[config.mk]
export PLATFORM = ihp-sg13g2
export DESIGN_NAME = puf_challenge_sender
export DESIGN_NICKNAME = d
export VERILOG_FILES = /design/src/rtl/puf_challenge_sender.sv
export SDC_FILE = /design/constraint.sdc
export NUM_CORES = 1
export LEC_CHECK = 0
export BUFFER_PORTS_ARGS = -buffer_cell sg13g2_buf_2
export CAP_MARGIN = 40
export CORE_ASPECT_RATIO = 0.9
export CORE_MARGIN = 20
export CORE_UTILIZATION = 40
export DETAILED_ROUTE_END_ITERATION = 8
export PLACE_DENSITY = 0.66
export SLEW_MARGIN = 30
export SYNTH_ARGS = -nofsm -noshare
export SYNTH_HDL_FRONTEND = slang
export SYNTH_SLANG_ARGS = --single-unit
[constraint.sdc]
create_clock -name clk -period 2.5 [get_ports clk]
set_input_delay 0.5 -clock clk [delete_from_list [all_inputs] [get_ports clk]]
set_output_delay 0.5 -clock clk [all_outputs]
set_load 0.01 [all_outputs]
[src/rtl/puf_challenge_sender.sv]
// Initiator side of the UART PUF challenge/response link: serialises a challenge LSB-first
// through the uart transmit handshake, then waits for the one-byte response.
// Optional feature macro PUF_TX_CHECKSUM_EN appends an XOR checksum byte to the challenge.
module puf_challenge_sender #(
  parameter int unsigned num_bytes      = 8,
  parameter int unsigned timeout_cycles = 1000000
) (
  input  logic                   clk,
  input  logic                   rst,
  input  logic                   start,
  input  logic [8*num_bytes-1:0] challenge,
  output logic                   busy,
  output logic                   done,
  output logic                   resp_valid,
  output logic                   resp_bit,
  output logic [1:0]             err,
  output logic                   uart_transmit,
  output logic [7:0]             uart_tx_byte,
  input  logic                   uart_is_transmitting,
  input  logic                   uart_received,
  input  logic [7:0]             uart_rx_byte,
  input  logic                   uart_recv_error
);

  localparam int unsigned IdxW = $clog2(num_bytes + 1);
  localparam int unsigned CntW = $clog2(timeout_cycles + 1);
  // The wait ends once the counter's next value would reach timeout_cycles-1.
  localparam logic [CntW-1:0] CntLast = CntW'(timeout_cycles - 2);
`ifdef PUF_TX_CHECKSUM_EN
  localparam logic [IdxW-1:0] LastIdx = IdxW'(num_bytes);
`else
  localparam logic [IdxW-1:0] LastIdx = IdxW'(num_bytes - 1);
`endif

  localparam logic [1:0] ErrOk       = 2'b00;
  localparam logic [1:0] ErrTxStall  = 2'b01;
  localparam logic [1:0] ErrRespTo   = 2'b10;
  localparam logic [1:0] ErrRecvErr  = 2'b11;

  typedef enum logic [2:0] {
    StIdle,
    StSend,
    StWaitTxHi,
    StWaitTxLo,
    StWaitResp,
    StDone
  } state_e;

  state_e                 state_q, state_d;
  logic [IdxW-1:0]        idx_q, idx_d;
  logic [CntW-1:0]        cnt_q, cnt_d;
  logic [8*num_bytes-1:0] chal_q, chal_d;
  logic [7:0]             tx_byte_q, tx_byte_d;
  logic                   resp_valid_q, resp_valid_d;
  logic                   resp_bit_q, resp_bit_d;
  logic [1:0]             err_q, err_d;
  logic                   cnt_hit;
  logic [7:0]             sel_byte;

  assign cnt_hit = (cnt_q >= CntLast);

  always_comb begin
    state_d      = state_q;
    idx_d        = idx_q;
    chal_d       = chal_q;
    resp_valid_d = resp_valid_q;
    resp_bit_d   = resp_bit_q;
    err_d        = err_q;
    unique case (state_q)
      StIdle: begin
        if (start) begin
          chal_d       = challenge;
          resp_valid_d = 1'b0;
          resp_bit_d   = 1'b0;
          err_d        = ErrOk;
          idx_d        = '0;
          state_d      = StSend;
        end
      end
      StSend: state_d = StWaitTxHi;
      StWaitTxHi: begin
        if (uart_is_transmitting) begin
          state_d = StWaitTxLo;
        end else if (cnt_hit) begin
          err_d   = ErrTxStall;
          state_d = StDone;
        end
      end
      StWaitTxLo: begin
        if (!uart_is_transmitting) begin
          if (idx_q == LastIdx) begin
            state_d = StWaitResp;
          end else begin
            idx_d   = idx_q + 1'b1;
            state_d = StSend;
          end
        end else if (cnt_hit) begin
          err_d   = ErrTxStall;
          state_d = StDone;
        end
      end
      StWaitResp: begin
        if (uart_recv_error) begin
          err_d   = ErrRecvErr;
          state_d = StDone;
        end else if (uart_received) begin
          resp_bit_d   = uart_rx_byte[0];
          resp_valid_d = 1'b1;
          state_d      = StDone;
        end else if (cnt_hit) begin
          err_d   = ErrRespTo;
          state_d = StDone;
        end
      end
      StDone:  state_d = StIdle;
      default: state_d = StIdle;
    endcase
  end

  // Byte for the next SEND; an index of num_bytes selects the checksum when enabled.
  always_comb begin
    sel_byte = 8'h00;
    for (int i = 0; i < num_bytes; i++) begin
      if (idx_d == IdxW'(i)) sel_byte = chal_q[8*i +: 8];
    end
`ifdef PUF_TX_CHECKSUM_EN
    if (idx_d == IdxW'(num_bytes)) begin
      sel_byte = 8'h00;
      for (int i = 0; i < num_bytes; i++) sel_byte = sel_byte ^ chal_q[8*i +: 8];
    end
`endif
  end

  always_comb begin
    tx_byte_d = tx_byte_q;
    if (state_d == StSend) begin
      tx_byte_d = (state_q == StIdle) ? challenge[7:0] : sel_byte;
    end
  end

  always_comb begin
    cnt_d = cnt_q;
    if (state_d != state_q) begin
      cnt_d = '0;
    end else if (state_q == StWaitTxHi || state_q == StWaitTxLo || state_q == StWaitResp) begin
      cnt_d = cnt_q + 1'b1;
    end
  end

  always_ff @(posedge clk) begin
    if (rst) begin
      state_q      <= StIdle;
      idx_q        <= '0;
      cnt_q        <= '0;
      chal_q       <= '0;
      tx_byte_q    <= 8'h00;
      resp_valid_q <= 1'b0;
      resp_bit_q   <= 1'b0;
      err_q        <= ErrOk;
    end else begin
      state_q      <= state_d;
      idx_q        <= idx_d;
      cnt_q        <= cnt_d;
      chal_q       <= chal_d;
      tx_byte_q    <= tx_byte_d;
      resp_valid_q <= resp_valid_d;
      resp_bit_q   <= resp_bit_d;
      err_q        <= err_d;
    end
  end

  assign busy          = (state_q == StSend) || (state_q == StWaitTxHi) ||
                         (state_q == StWaitTxLo) || (state_q == StWaitResp);
  assign done          = (state_q == StDone);
  assign uart_transmit = (state_q == StSend);
  assign uart_tx_byte  = tx_byte_q;
  assign resp_valid    = resp_valid_q;
  assign resp_bit      = resp_bit_q;
  assign err           = err_q;

endmodule

[ihp-sg13g2_excerpts/config.mk]
# Some lines of ihp-sg13g2/config.mk
# A value set with ?= is a default, which the design's own settings replace.
export DONT_USE_CELLS += \
sg13g2_lgcp_1 \
sg13g2_sighold \
sg13g2_slgcp_1 \
sg13g2_dfrbp_2
export MIN_ROUTING_LAYER    ?= Metal2
export MAX_ROUTING_LAYER    ?= Metal5
[ihp-sg13g2_excerpts/tech.lef]
# Some lines of ihp-sg13g2/lef/sg13g2_tech.lef
LAYER Metal1
  TYPE ROUTING ;
  DIRECTION HORIZONTAL ;
  PITCH 0.42 ;
  WIDTH 0.16 ;
END Metal1
LAYER Metal2
  TYPE ROUTING ;
  DIRECTION VERTICAL ;
  PITCH 0.48 ;
  WIDTH 0.20 ;
END Metal2
LAYER Metal3
  TYPE ROUTING ;
  DIRECTION HORIZONTAL ;
  PITCH 0.42 ;
  WIDTH 0.20 ;
END Metal3
LAYER Metal4
  TYPE ROUTING ;
  DIRECTION VERTICAL ;
  PITCH 0.48 ;
  WIDTH 0.20 ;
END Metal4
LAYER Metal5
  TYPE ROUTING ;
  DIRECTION HORIZONTAL ;
  PITCH 0.42 ;
  WIDTH 0.20 ;
END Metal5
# Some lines of ihp-sg13g2/lef/sg13g2_stdcell.lef
SITE CoreSite
  CLASS CORE ;
  SIZE 0.48 BY 3.78 ;
END CoreSite
[ihp-sg13g2_excerpts/setRC.tcl]
# Some lines of ihp-sg13g2/setRC.tcl
# kohm/um and pF/um, for estimates until the routed wires are extracted.
set_layer_rc -layer Metal2 -resistance 2.53519E-03 -capacitance 1.69121E-04
set_layer_rc -layer Metal3 -resistance 1.54329E-03 -capacitance 1.82832E-04
set_layer_rc -layer Metal4 -resistance 6.31424E-04 -capacitance 1.66454E-04
set_layer_rc -layer Metal5 -resistance 6.84051E-04 -capacitance 8.57431E-05
set_wire_rc -signal -resistance 2.07259E-03 -capacitance 1.73072E-04
set_wire_rc -clock -resistance 2.48603E-03 -capacitance 1.44812E-04
[ihp-sg13g2_excerpts/cells.lib]
/* Parts of the Liberty data used for synthesis and timing (excerpt, values as in the source). It
   holds, for a selection of cell families, the type with the most total area after synthesis of run
   1. Some cells of the worst setup path after synthesis of run 1 are included. Delay tables are
   given for some arcs of that path, cut to the rows and columns near its slews and loads. Where
   several tables fit an arc's edges, the slowest sets its delay; tables that set no delay on this
   path are left out. Other cells, attributes and tables are omitted. */
/* ihp-sg13g2/lib/sg13g2_stdcell_typ_1p20V_25C.lib */
library (sg13g2_stdcell_typ_1p20V_25C) {
  delay_model : table_lookup;
  capacitive_load_unit (1,pf);
  leakage_power_unit : "1pW";
  time_unit : "1ns";
  voltage_unit : "1V";
  nom_temperature : 25;
  nom_voltage : 1.2;
  operating_conditions (sg13g2_stdcell_typ_1p20V_25C) {
    process : 1;
    temperature : 25;
    voltage : 1.2;
  }
  lu_table_template (TIMING_DELAY_7x7ds1) {
    variable_1 : input_net_transition;
    variable_2 : total_output_net_capacitance;
  }
  cell (sg13g2_a21o_1) {
    area : 12.7008;
    pin (X) {
      direction : "output";
      function : "((A1*A2)+B1)";
      timing () {
        related_pin : "A1";
        timing_sense : positive_unate;
        timing_type : combinational;
        when : "!B1";
        cell_rise (TIMING_DELAY_7x7ds1) {
          index_1 ("0.0186, 0.0966, 0.174");
          index_2 ("0.001, 0.0234, 0.039");
          values ( \
            "0.0807687, 0.15146, 0.195473", \
            "0.116643, 0.187459, 0.231451", \
            "0.142067, 0.214006, 0.258032" \
          );
        }
      }
    }
    pin (A1) {
      direction : "input";
      capacitance : 0.00271758;
    }
    pin (A2) {
      direction : "input";
      capacitance : 0.00280734;
    }
    pin (B1) {
      direction : "input";
      capacitance : 0.00263163;
    }
  }
  cell (sg13g2_a21oi_1) {
    area : 9.072;
    cell_leakage_power : 114.477;
    pin (Y) {
      direction : "output";
      function : "!((A1*A2)+B1)";
    }
    pin (A1) {
      direction : "input";
      capacitance : 0.00301392;
    }
    pin (A2) {
      direction : "input";
      capacitance : 0.00304949;
    }
    pin (B1) {
      direction : "input";
      capacitance : 0.00287829;
    }
  }
  cell (sg13g2_and4_1) {
    area : 14.5152;
    pin (X) {
      direction : "output";
      function : "(A*B*C*D)";
      timing () {
        related_pin : "D";
        timing_sense : positive_unate;
        timing_type : combinational;
        cell_rise (TIMING_DELAY_7x7ds1) {
          index_1 ("0.0966, 0.174");
          index_2 ("0.001, 0.0234");
          values ( \
            "0.167619, 0.250848", \
            "0.188147, 0.272422" \
          );
        }
      }
    }
    pin (A) {
      direction : "input";
      capacitance : 0.00236977;
    }
    pin (B) {
      direction : "input";
      capacitance : 0.00249579;
    }
    pin (C) {
      direction : "input";
      capacitance : 0.00249119;
    }
    pin (D) {
      direction : "input";
      capacitance : 0.00249915;
    }
  }
  cell (sg13g2_buf_1) {
    area : 7.2576;
    cell_leakage_power : 110.317;
    pin (X) {
      direction : "output";
      function : "A";
    }
    pin (A) {
      direction : "input";
      capacitance : 0.00226339;
    }
  }
  cell (sg13g2_buf_2) {
    area : 9.072;
    pin (X) {
      direction : "output";
      function : "A";
      timing () {
        related_pin : "A";
        timing_sense : positive_unate;
        timing_type : combinational;
        cell_rise (TIMING_DELAY_7x7ds1) {
          index_1 ("0.0186, 0.0966");
          index_2 ("0.001, 0.0468");
          values ( \
            "0.0560683, 0.126202", \
            "0.0935084, 0.164723" \
          );
        }
      }
    }
    pin (A) {
      direction : "input";
      capacitance : 0.00261926;
    }
  }
  cell (sg13g2_dfrbpq_1) {
    area : 48.9888;
    cell_leakage_power : 510.516;
    pin (Q) {
      direction : "output";
      function : "IQ";
    }
    pin (CLK) {
      direction : "input";
      capacitance : 0.00276968;
    }
    pin (D) {
      direction : "input";
      capacitance : 0.00141962;
    }
    pin (RESET_B) {
      direction : "input";
      capacitance : 0.00508666;
    }
    ff (IQ,IQN) {
      clear : "RESET_B'";
      clocked_on : "CLK";
      next_state : "D";
    }
  }
  cell (sg13g2_nand2_1) {
    area : 7.2576;
    cell_leakage_power : 81.2456;
    pin (Y) {
      direction : "output";
      function : "!(A*B)";
    }
    pin (A) {
      direction : "input";
      capacitance : 0.00288593;
    }
    pin (B) {
      direction : "input";
      capacitance : 0.00297812;
    }
  }
  cell (sg13g2_nor2b_1) {
    area : 9.072;
    pin (Y) {
      direction : "output";
      function : "!(A+!B_N)";
      timing () {
        related_pin : "A";
        timing_sense : negative_unate;
        timing_type : combinational;
        cell_rise (TIMING_DELAY_7x7ds1) {
          index_1 ("0.0186, 0.0966, 0.174");
          index_2 ("0.001, 0.0234");
          values ( \
            "0.035322, 0.168088", \
            "0.0582541, 0.20336", \
            "0.0706163, 0.236802" \
          );
        }
      }
    }
    pin (A) {
      direction : "input";
      capacitance : 0.00292348;
    }
    pin (B_N) {
      direction : "input";
      capacitance : 0.00226593;
    }
  }
  cell (sg13g2_o21ai_1) {
    area : 9.072;
    cell_leakage_power : 126.64;
    pin (Y) {
      direction : "output";
      function : "!((A1+A2)*B1)";
    }
    pin (A1) {
      direction : "input";
      capacitance : 0.00337155;
    }
    pin (A2) {
      direction : "input";
      capacitance : 0.0033406;
    }
    pin (B1) {
      direction : "input";
      capacitance : 0.00320963;
    }
  }
}
After elaboration in Yosys (flattened, before gate mapping)
Cells that the tools add are included.
{ "word_totals": {"ff_bits": 103, "out_inout_bits": 15, "inputBits": 78, "wordCells": 82} }
{ "op_classes": {"n_mux": 36, "n_eq_ne": 22, "n_reduce_logical": 13, "magnitude_cmp": 1, "n_addsub": 2} }
{ "ops": {"columns": ["cell", "count"], "rows": [
  ["8-bit two-way mux", 9],
  ["3-bit two-way mux", 7],
  ["20-bit by 1-bit adder with 20-bit output (second input constant)", 1],
  ["4-bit by 3-bit == test with 1-bit output (second input constant)", 5],
  ["20-bit >= comparator (second input constant)", 1],
  ["3-bit case mux with 5 select lines", 1],
  ["2-bit two-way mux", 7],
  ["4-bit two-way mux", 3],
  ["2-bit != test (second input constant)", 5],
  ["4-bit by 2-bit == test with 1-bit output (second input constant)", 2],
  ["2-bit case mux with 4 select lines", 1],
  ["4-bit case mux with 2 select lines", 1],
  ["3-bit by 1-bit == test with 1-bit output (second input constant)", 2],
  ["3-bit by 2-bit == test with 1-bit output (second input constant)", 2],
  ["3-bit == test (second input constant)", 2],
  ["3-bit != test (second input constant)", 2],
  ["6-bit AND reduction", 1],
  ["1-bit logical OR", 5],
  ["1-bit two-way mux", 5],
  ["4-bit by 1-bit adder with 4-bit output (second input constant)", 1],
  ["4-bit by 1-bit == test with 1-bit output (second input constant)", 1],
  ["4-bit logical NOT", 1],
  ["1-bit case mux with 2 select lines", 2],
  ["4-bit AND reduction", 1],
  ["other kinds (6)", 6]
]} }

Logic depth before layout (Yosys ltp)
Gate-level depths: netlist of run 1.
{ "depth": {"depth_word": 14, "depth_mapped": 12, "ltp_nobuf": 7} }

Least setup slack after synthesis of run 1
No wires, ideal clock.
{ "synth_path": {"kind": "input-to-reg", "start": "in uart_is_transmitting", "end": "reg tx_byte_q[0], in the netlist uart_tx_byte[0]", "path_buffers": 3, "path_slack_ns": 0.785, "t_required_ns": 2.378, "setup_time_ns": 0.122, "cell_stages": 10, "arrival_time_ns": 1.593, "cell_sequence": "nor2b_1 -> buf_4 -> a21o_1 -> buf_2 -> and3_1 -> buf_4 -> mux2_1 -> a221oi_1 -> and4_1 -> o21ai_1"} }
{ "synth_between": {"elab_chain_cells": 12, "elab_cells_between_ends": 23, "cone_classes": "eq/ne (8); mux (14); reduce/logical (1)"} }
{ "synth_rtl": {"columns": ["element", "line", "source"], "rows": [
  ["start, declared", "19", "input logic uart_is_transmitting,"],
  ["4-bit two-way mux", "90", "if (!uart_is_transmitting) begin"],
  ["4-bit case mux with 2 select lines", "69", "unique case (state_q)"],
  ["4-bit logical NOT", "124", "if (idx_d == IdxW'(i)) sel_byte = chal_q[8*i +: 8];"],
  ["8-bit two-way mux (8 in a row)", "124", null],
  ["8-bit two-way mux", "137", "tx_byte_d = (state_q == StIdle) ? challenge[7:0] : sel_byte;"],
  ["end signal, assigned", "165", "tx_byte_q <= tx_byte_d;"],
  ["end, declared", "53", "logic [7:0] tx_byte_q, tx_byte_d;"]
]} }
Parallel ways exist; a longest one is shown, timed or not.
A chain may end at the register's enable or synchronous reset.

Worst setup path in the final report of run 1
{ "layout_path": {"start": "reg state_q[1]", "end": "reg tx_byte_q[4], in the netlist uart_tx_byte[4]"} }
{ "layout_between": {"elab_chain_cells": 12, "elab_cells_between_ends": 31, "cone_classes": "eq/ne (12); mux (17); reduce/logical (2)"} }
{ "layout_rtl": {"columns": ["element", "line", "source"], "rows": [
  ["start, declared", "49", "state_e state_q, state_d;"],
  ["start signal, assigned", "152", "state_q <= StIdle;"],
  ["start signal, assigned", "161", "state_q <= state_d;"],
  ["3-bit by 2-bit == test with 1-bit output or 3-bit logical NOT (tied branches)", "69, 137", null],
  ["4-bit case mux with 2 select lines", "69", null],
  ["4-bit logical NOT", "124", null],
  ["8-bit two-way mux (8 in a row)", "124", null],
  ["8-bit two-way mux", "137", null]
]} }
Parallel ways exist; a longest one is shown, timed or not.

The excerpt's cells in the synthesized netlist of run 1
{ "synth_cell_usage": {"columns": ["cell", "count", "total_area_um2"], "rows": [
  ["dfrbpq_1", 103, 5045.8],
  ["nand2_1", 155, 1124.9],
  ["a21oi_1", 88, 798.3],
  ["o21ai_1", 36, 326.6],
  ["buf_1", 40, 290.3],
  ["and4_1", 9, 130.6],
  ["a21o_1", 8, 101.6],
  ["buf_2", 9, 81.6],
  ["nor2b_1", 6, 54.4],
  ["types not in the excerpt (29)", 223, 2516.3],
  ["all cells", 677, 10470.6]
]} }

Cell delays on the worst setup path before layout of run 1
No wires, ideal clock.
{ "synth_launch": {"kind": "input-to-reg", "input_arrival_ns": 0.5000} }
{ "synth_arcs": {"columns": ["cell", "arc", "edge_in_out", "input_transition_ns", "fanout", "load_pF", "arc_delay_ns"], "rows": [
  ["nor2b_1", "A->Y", "fall->rise", 0.0000, 1, 0.0039, 0.0464],
  ["buf_4", "A->X", "rise->rise", 0.0509, 10, 0.0308, 0.1126],
  ["a21o_1", "A1->X", "rise->rise", 0.0485, 1, 0.0027, 0.0998],
  ["buf_2", "A->X", "rise->rise", 0.0282, 7, 0.0202, 0.0900],
  ["and3_1", "C->X", "rise->rise", 0.0525, 1, 0.0039, 0.1252],
  ["buf_4", "A->X", "rise->rise", 0.0373, 6, 0.0368, 0.1102],
  ["mux2_1", "S->X", "rise->fall", 0.0537, 1, 0.0029, 0.1593],
  ["a221oi_1", "B1->Y", "fall->rise", 0.0352, 1, 0.0026, 0.1151],
  ["and4_1", "D->X", "rise->rise", 0.1028, 1, 0.0035, 0.1784],
  ["o21ai_1", "A1->Y", "rise->fall", 0.0408, 1, 0.0014, 0.0559]
]} }
{ "synth_capture": {"arrival_time_ns": 1.5930, "t_required_ns": 2.3781, "path_slack_ns": 0.7851} }

==> flow_summary.ini, run 1 <==
[routing]
via_per_inst = 5.52
ant_nets = 0
drt_wl_total_um = 21800
drt-pass1-iter-count = 4
route.metal3.wl_um = 10700
routed-wl-metal4_um = 662
wire_per_inst_um = 24.5
drc = 0
drtIter0Drc = 245
num_vias = 4904
wl_metal2_um = 10400

[pwr]
leakagePower_uw = 0.833
peakVddDrop_mv = 6.03
finalPower_uw = 4190
power_density_mw_per_mm2 = 333

[global_route]
grt_pass1_wl_um = 33500
grt_max_degree = 17
grt_overflow = 0
grt_usage_pct = 7.31
grt_pass1_vias = 5190
antenna_found_initial = 0

[placed_design]
gp_congestion = 0.513
port_buffers = 85
hpwl_um = 17500

[sta]
tightest_slew_ns = 0.389
period_share_pct = 80.4
fmaxAchievable_mhz = 498
maxSlewViolCount = 0
slew_headroom_pct = 84.5
rsz0062_at_grt = no
finalSetupViolations = 0
skew_ns = 0.00614
fin_tns_setup_ns = 0
drv_fanout = 1
period_needed_ns = 2.01
hold_viol_final = 0

[clock_tree]
cts_hold_buf = 0
clk_pin_slew_ns = 0.03
cts_made_buffers = 17
clk_path_buf_depth = 2
clockRootBuffer = buf_8
clock_latency_ns = 0.30
cts.sinks = 103
cts.repair.resized = 0
cts_tree = done
htree_levels = 4
postCtsSetupBuffers = 0

[final_layout]
drive_above_1_share_pct = 12.6
syn2layout_area_growth_pct = 20.3
final_cell_mix = nand2_1 (155), dfrbpq_1 (103), tiehi (103)
diodes = 0
nets = 959
final_common_cell = nand2_1

[floorplanning]
floorplan.rows = 39
ios = 93
die_w_um = 211
n_tap_cell = 0
start_util_pct = 41.8
dieArea_mm2 = 0.0407
die_y_um = 193
core-area_mm2 = 0.0250

[hold_path]
worst_hold_path_type = reg -> reg

[critical_path]
crit_family = simple AND/OR/NAND/NOR gates
worst_path_largest_cell_delay_ns = 0.31
cp-start-kind = flop
cp_data_arrival_time_ns = 2.19
crit_fanout = 8
crit_path_end_kind = flop
slowest_stage = and3_1
critical_path.most_common_cell = buf_1
worstSetupPathType = reg -> reg
crit_chain = nor2b_2 > buf_1 > a21o_1 > and3_1 > buf_1 > nor3_1 > a22oi_1 > and4_1 > o21ai_1
crit_buf_inv = 2
required_ns = 2.68

[run]
cap_violations = 0

[yosys]
ys_seq_area_share_pct = 48.2
synth.largest_area_cell = dfrbpq_1
ys_types = 38
avgSynthCellArea_um2 = 15.5
ys_warn_count = 1
ys_dominant_reg_cell = dfrbpq_1
syn_inst = 677
synth_top_area_share_pct = 48.2
synth_area_mm2 = 0.0105
synth_seq_cells = 103
yosys-top-cells-area = dfrbpq_1 (48%), nand2_1 (11%), a21oi_1 (7.6%)

[status]
violations = fanout limit
status = finished with violations
[metrics by stage]
| step | setup WS (ns) | cells | instance area (um^2) | hold WS, ns | utilization (%) |
|---|---|---|---|---|---|
| after detailed placement | 0.308 | 862 | 11800 | 0.285 | 47.1 |
| after CTS | 0.485 | 888 | 12600 | 0.294 | 50.3 |
| final | 0.491 | 888 | 12600 | 0.292 | 50.3 |
| after global placement | 0.329 | 862 | 11800 | 0.281 | 47.1 |
| after global routing | 0.294 | 888 | 12600 | 0.305 | 50.3 |
| after floorplan | 0.785 | 779 | 11200 | 0.273 | - |
[final timing paths]
check        slack [ns]  cells past startpoint       startpoint         endpoint
min                0.29                      2  uart_tx_byte[6]  uart_tx_byte[6]
max                0.49                      9       state_q[1]  uart_tx_byte[4]
min reg2reg        0.29                      2  uart_tx_byte[6]  uart_tx_byte[6]
max reg2reg        0.49                      9       state_q[1]  uart_tx_byte[4]
[registers in the layout, summed over array words and instances, names as in the netlist]
signal	count
resp_bit	1
chal_q	64
resp_valid	1
cnt_q	20
idx_q	4
state_q	3
uart_tx_byte	8
err	2
[area by class of cell]
type	instances	area (um^2)
Clock buffer	17	749
Clock inverter	9	49.0
Fill cell	1493	12500
Inverter	17	92.5
Multi-Input combinational cell	496	4710
Sequential cell	103	5050
Tie cell	103	748
Timing Repair Buffer	143	1190
[synthesized netlist by cell type (2+ instances only)]
| master | count |
|---|---|
| nand2_1 | 155 |
| dfrbpq_1 | 103 |
| a21oi_1 | 88 |
| buf_1 | 40 |
| nor2_1 | 37 |
| o21ai_1 | 36 |
| nand3_1 | 25 |
| nand4_1 | 20 |
| inv_1 | 17 |
| mux2_1 | 15 |
| a221oi_1 | 12 |
| nand2b_1 | 11 |
| xor2_1 | 11 |
| nor3_1 | 10 |
| and2_1 | 9 |
| and4_1 | 9 |
| buf_2 | 9 |
| a21o_1 | 8 |
| xnor2_1 | 8 |
| a22oi_1 | 7 |
| buf_4 | 7 |
| and3_1 | 6 |
| nor2b_1 | 6 |
| nor4_1 | 6 |
| nand3b_1 | 3 |
| nor2_2 | 3 |
| buf_16 | 2 |
| buf_8 | 2 |
| nand2b_2 | 2 |
| or3_1 | 2 |
[routing by layer]
| layer | part of all wire (%) | global-route usage (%) |
|---|---|---|
| Metal5 | 0 | 0 |
| Metal4 | 3.0 | 0 |
| Metal3 | 49 | 13.0 |
| Metal2 | 48 | 16.7 |
[cell families (layout without fill, tap and decap cells)]
| family | count (synthesis) | in the layout | synth area share (%) |
|---|---|---|---|
| flip-flops | 103 | 103 | 48.2 |
| other | 1 | 103 | 0.0693 |
| AND/OR/NAND/NOR | 309 | 309 | 25.2 |
| XOR/XNOR | 19 | 19 | 2.63 |
| buffers and inverters | 77 | 186 | 6.72 |
| AO/OA/AOI/OAI | 152 | 152 | 14.2 |
| multiplexers | 16 | 16 | 2.96 |
[worst reg2reg max path, delay by kind of cell (launching register included)]
family | cells | stage delay (ns)
simple gates | 4 | 0.84
flops | 1 | 0.27
compound gates | 3 | 0.39
buf+inv | 2 | 0.38
[report_power, final]
| part | switching, uW | total, uW | internal [uW] |
|---|---|---|---|
| Combinational | 221 | 355 | 134 |
| Sequential | 38.0 | 2390 | 2350 |
| Clock | 479 | 1450 | 969 |
Power figures use the tool's default switching activity.
==> run 2: changes to the inputs <==
- PLACE_DENSITY: 0.66 -> 0.68
- clock period: 2.5 -> 1.7 ns (I/O delays scaled with it)
==> run 2 against run 1 <==
Net effect: sequential share of layout area decreased by 1.7 points; first-iteration DRC count decreased by 11%; clock power increased by 48%; the flow still finishes with violations (fanout limit); clock skew increased by 0.011 ns; clock-buffer cell count unchanged; wire length increased by 2.8%; flip-flop and latch count unchanged; setup slack got worse by 0.39 ns; utilization increased by 2.2 points.
==> flow_summary.ini, run 2 (synthesis results as in run 1) <==
[global_route]
grt_max_degree = 17
grt_overflow = 0
grt_usage_pct = 7.45
antenna_found_initial = 0
grt_pass1_vias = 5394
grt_pass1_wl_um = 34900

[routing]
via_per_inst = 5.49
num_vias = 5191
drt_wl_total_um = 22400
drt-pass1-iter-count = 4
route.metal3.wl_um = 10900
wl_metal2_um = 11200
drc = 0
highest_layer = Metal4
drtIter0Drc = 218
routed-wl-metal4_um = 265
wire_per_inst_um = 23.7
ant_nets = 0

[sta]
rsz0062_at_grt = no
skew_ns = 0.0167
tightest_slew_ns = 0.288
period_needed_ns = 1.60
finalSetupViolations = 0
hold_viol_final = 0
fmaxAchievable_mhz = 625
period_share_pct = 94.2
drv_fanout = 1
maxSlewViolCount = 0
slew_headroom_pct = 88.5

[critical_path]
crit_path_end_kind = flop
cp-start-kind = flop
required_ns = 1.89
crit_fanout = 7
cp_data_arrival_time_ns = 1.79
worstSetupPathType = reg -> reg

[clock_tree]
cts_hold_buf = 0
cts_made_buffers = 17
clk_pin_slew_ns = 0.03
clk_path_buf_depth = 2
clockRootBuffer = buf_8
htree_levels = 4
cts.sinks = 103
cts_tree = done
clock_latency_ns = 0.31

[run]
cap_violations = 0

[final_layout]
fin_util_pct = 52.5
fin_area_mm2 = 0.0131
regMostFlops = chal_q
final_cell_mix = nand2_1 (155), buf_2 (105), tiehi (103)
fill_cells = 1493
multi_input_area_mm2 = 0.00476
nets = 1016
drive_above_1_share_pct = 15.1
diodes = 0
final_common_cell = nand2_1
syn2layout_area_growth_pct = 25.5
register_area_mm2 = 0.00505
largest_reg_flops = 64

[floorplanning]
n_tap_cell = 0
start_util_pct = 41.8
floorplan.rows = 39
core-area_mm2 = 0.0250
die_y_um = 193
dieArea_mm2 = 0.0407
ios = 93
die_w_um = 211

[pwr]
leakagePower_uw = 0.799
finalPower_uw = 6220
peakVddDrop_mv = 18.3
power_density_mw_per_mm2 = 473

[hold_path]
worst_hold_path_type = in -> reg

[placed_design]
placed_cell_area_mm2 = 0.0122
hpwl_um = 18200
gp_congestion = 0.522
port_buffers = 85

[status]
status = finished with violations
violations = fanout limit
## run 2: where the power goes
part	internal, uW	switching [uW]	total, uW
registers	3450	58.0	3510
clock network	1420	720	2150
logic	226	334	561
## run 2: layout make-up
cell class / count / share of cell area, %
clock buffer: 17 / 5.70
clock inverter: 9 / 0.373
inverter: 17 / 0.704
multi-input combinational: 496 / 36.2
sequential: 103 / 38.4
tie: 103 / 5.69
timing repair buffer: 200 / 12.9
## run 2: per-stage QoR
stage          hold WS [ns]  setup WS [ns]  cells  setup TNS [ns]
2_1_floorplan         0.273          0.145    779               0
3_5_place_dp          0.284         -0.149    911          -0.670
4_1_cts               0.191         0.0106    938               0
6_report              0.202         0.0991    945               0
5_1_grt               0.167        0.00146    945               0
3_3_place_gp          0.281         -0.147    911          -0.532
## run 2: worst paths after layout
check | startpoint | end | slack (ns) | cells after the start
worst min-delay path | challenge[13] | chal_q[13] | 0.20 | 3
worst min register to register | uart_tx_byte[1] | uart_tx_byte[1] | 0.29 | 2
worst max-delay path | state_q[2] | uart_tx_byte[3] | 0.1 | 9
worst max register to register | state_q[2] | uart_tx_byte[3] | 0.1 | 9
## run 2: what timing repair did
action | in CTS | in global routing
gates cloned | 0 | 0
resized for setup | 0 | 18
endpoints found under the setup margin | 1 | 44
setup buffers | 1 | 7
pin swaps | 1 | 4
hold endpoints to repair | 0 | 0
## run 2: metal layers
| layer | up-vias | track usage [%] |
|---|---|---|
| Metal3 | 71 | 13.2 |
| Metal5 | - | 0 |
| Metal4 | 0 | 0.0223 |
| Metal1 | 2825 | - |
| Metal2 | 2295 | 17.0 |
## run 2: worst max-delay path, stage by stage (launching register included)
cell      delay [ns]
dfrbpq_1        0.24
nand2b_2        0.21
buf_2           0.13
nor3_1          0.17
a221oi_1        0.16
and4_1          0.14
a21o_1          0.12
nor4_2          0.16
buf_2           0.12
o21ai_1         0.06
==> run 3: changes to the inputs <==
- BUFFER_PORTS_ARGS: -buffer_cell sg13g2_buf_2 -> default
- CTS_BUF_LIST: default -> sg13g2_buf_16
- DONT_BUFFER_PORTS: default -> 1
- PLACE_DENSITY: 0.68 -> 0.64
==> run 3 against run 2 <==
Net effect: first-iteration DRC count is 27% higher; highest routed layer is now Metal5; global-route usage is 0.072 points lower; final cell count is 10% lower; clock power is 2% higher; sequential power hardly changed; the flow still finishes with violations (fanout limit); wire length is 0.47% higher; critical endpoint is now uart_tx_byte[4]; sequential share of layout area is 2.7 points higher; die area stayed put; power is 0.74% lower; setup slack worse by 0.047 ns.
==> flow_summary.ini, run 3 (synthesis results as in run 1) <==
[sta]
fin_ws_ns = 0.0526
drv_fanout = 1
fin_tns_setup_ns = 0
period_share_pct = 96.9
finalSetupViolations = 0
tightest_slew_ns = 0.266
fmaxAchievable_mhz = 607
skew_ns = 0.00644
hold_viol_final = 0
maxSlewViolCount = 0
slew_headroom_pct = 89.4
period_needed_ns = 1.65

[routing]
route.metal3.wl_um = 10700
routed-wl-metal4_um = 678
drt-pass1-iter-count = 4
drt_wl_total_um = 22500
ant_nets = 0
highest_layer = Metal5
wl_metal2_um = 11100
drtIter0Drc = 277
via_per_inst = 5.91
wire_per_inst_um = 26.6
num_vias = 4996
drc = 0

[floorplanning]
die_y_um = 193
core-area_mm2 = 0.0250
floorplan.rows = 39
start_util_pct = 41.8
die_w_um = 211
ios = 93
n_tap_cell = 0
dieArea_mm2 = 0.0407

[global_route]
grt_max_degree = 79
grt_overflow = 0
grt_usage_pct = 7.38
grt_pass1_wl_um = 34000
antenna_found_initial = 0
grt_pass1_vias = 5067

[clock_tree]
cts.sinks = 103
clock_latency_ns = 0.22
cts_made_buffers = 17
htree_levels = 4
clockRootBuffer = buf_16
clk_pin_slew_ns = 0.03
clk_path_buf_depth = 2
cts_tree = done

[final_layout]
drive_above_1_share_pct = 7.09
final_common_cell = nand2_1
largest_reg_flops = 64
diodes = 0
register_area_mm2 = 0.00505
regMostFlops = chal_q
multi_input_area_mm2 = 0.00475
fin_area_mm2 = 0.0123
fin_util_pct = 49.0
fill_cells = 1490
nets = 917
final_cell_mix = nand2_1 (155), tiehi (103), dfrbpq_1 (99)
syn2layout_area_growth_pct = 17.3

[critical_path]
r2r_cells = 10
cp_data_arrival_time_ns = 1.75
cp-start-kind = flop
crit_path_end_kind = flop
worstSetupPathType = reg -> reg
crit_fanout = 7
required_ns = 1.80

[placed_design]
gp_congestion = 0.523
port_buffers = 0
hpwl_um = 17800
placed_cell_area_mm2 = 0.0112
post-place-ws_ns = -0.149

[pwr]
peakVddDrop_mv = 10.5
leakagePower_uw = 0.848
p_switching_uw = 1090
sw_frac_of_total_pct = 17.6
p_comb_share_pct = 7.5
p_seq_share_pct = 57.1
p_int_uw = 5080
finalPower_uw = 6170
power_density_mw_per_mm2 = 502
clkPwrFrac_pct = 35.5

[hold_path]
whs_path_depth = 1
worst_hold_path_type = in -> reg

[run]
cap_violations = 0

[status]
violations = fanout limit
status = finished with violations
==> run 3: changes by cell type in the layout (fill, tap and decap cells not counted), moves of 3 or more <==
cell      delta
buf_4        -3
dfrbpq_1     -3
buf_1       -12
buf_2       -85
dfrbpq_2     +3
==> run 3: critical path, cell delays in order, from the launching register on <==
cell and delay (ns):
dfrbpq_2 0.21, nor2b_2 0.11, buf_2 0.12, nand4_1 0.17
a221oi_1 0.22, buf_2 0.14, buf_1 0.11, nor3_2 0.06
a22oi_1 0.10, and4_1 0.22, o21ai_1 0.08
==> run 3: final timing paths <==
| check | startpoint | slack (ns) | to |
|---|---|---|---|
| setup / recovery | state_q[0] | 0.05 | uart_tx_byte[4] |
| hold / removal | rst | 0.18 | resp_bit |
| setup reg to reg | state_q[0] | 0.05 | uart_tx_byte[4] |
| hold reg to reg | chal_q[16] | 0.30 | chal_q[16] |
==> run 3: cell type report <==
type | count | area share, %
inverter | 17 | 0.753
sequential | 103 | 41.1
multi-input combinational | 496 | 38.7
timing repair buffer | 101 | 6.66
tie | 103 | 6.09
clock buffer | 17 | 6.28
clock inverter | 9 | 0.399
==> run 3: power by group through the flow <==
stage / registers (uW) / clock network [uW] / logic (uW)
floorplan: 3520 / 0 / 341
global placement: 3550 / 0 / 420
detailed placement: 3550 / 0 / 431
CTS: 3520 / 2220 / 437
global route: 3530 / 2310 / 512
finish: 3520 / 2190 / 460
==> run 3: what timing repair did <==
action	4_1_cts	5_1_grt
resized for setup	1	23
endpoints found under the setup margin	5	53
hold buffers	0	0
setup buffers	3	17
pin swaps	1	19
==> run 3: through the flow <==
stage / std cells / hold WS (ns)
after global placement: 801 / 0.283
after floorplan: 779 / 0.273
after detailed placement: 801 / 0.293
final: 846 / 0.178
after global routing: 846 / 0.167
after CTS: 830 / 0.178
==> run 3: per-layer routing <==
layer	GRT usage, %	vias up
Metal1	-	2623
Metal4	0.100	2
Metal2	17.1	2231
Metal3	12.8	140
Metal5	0	-
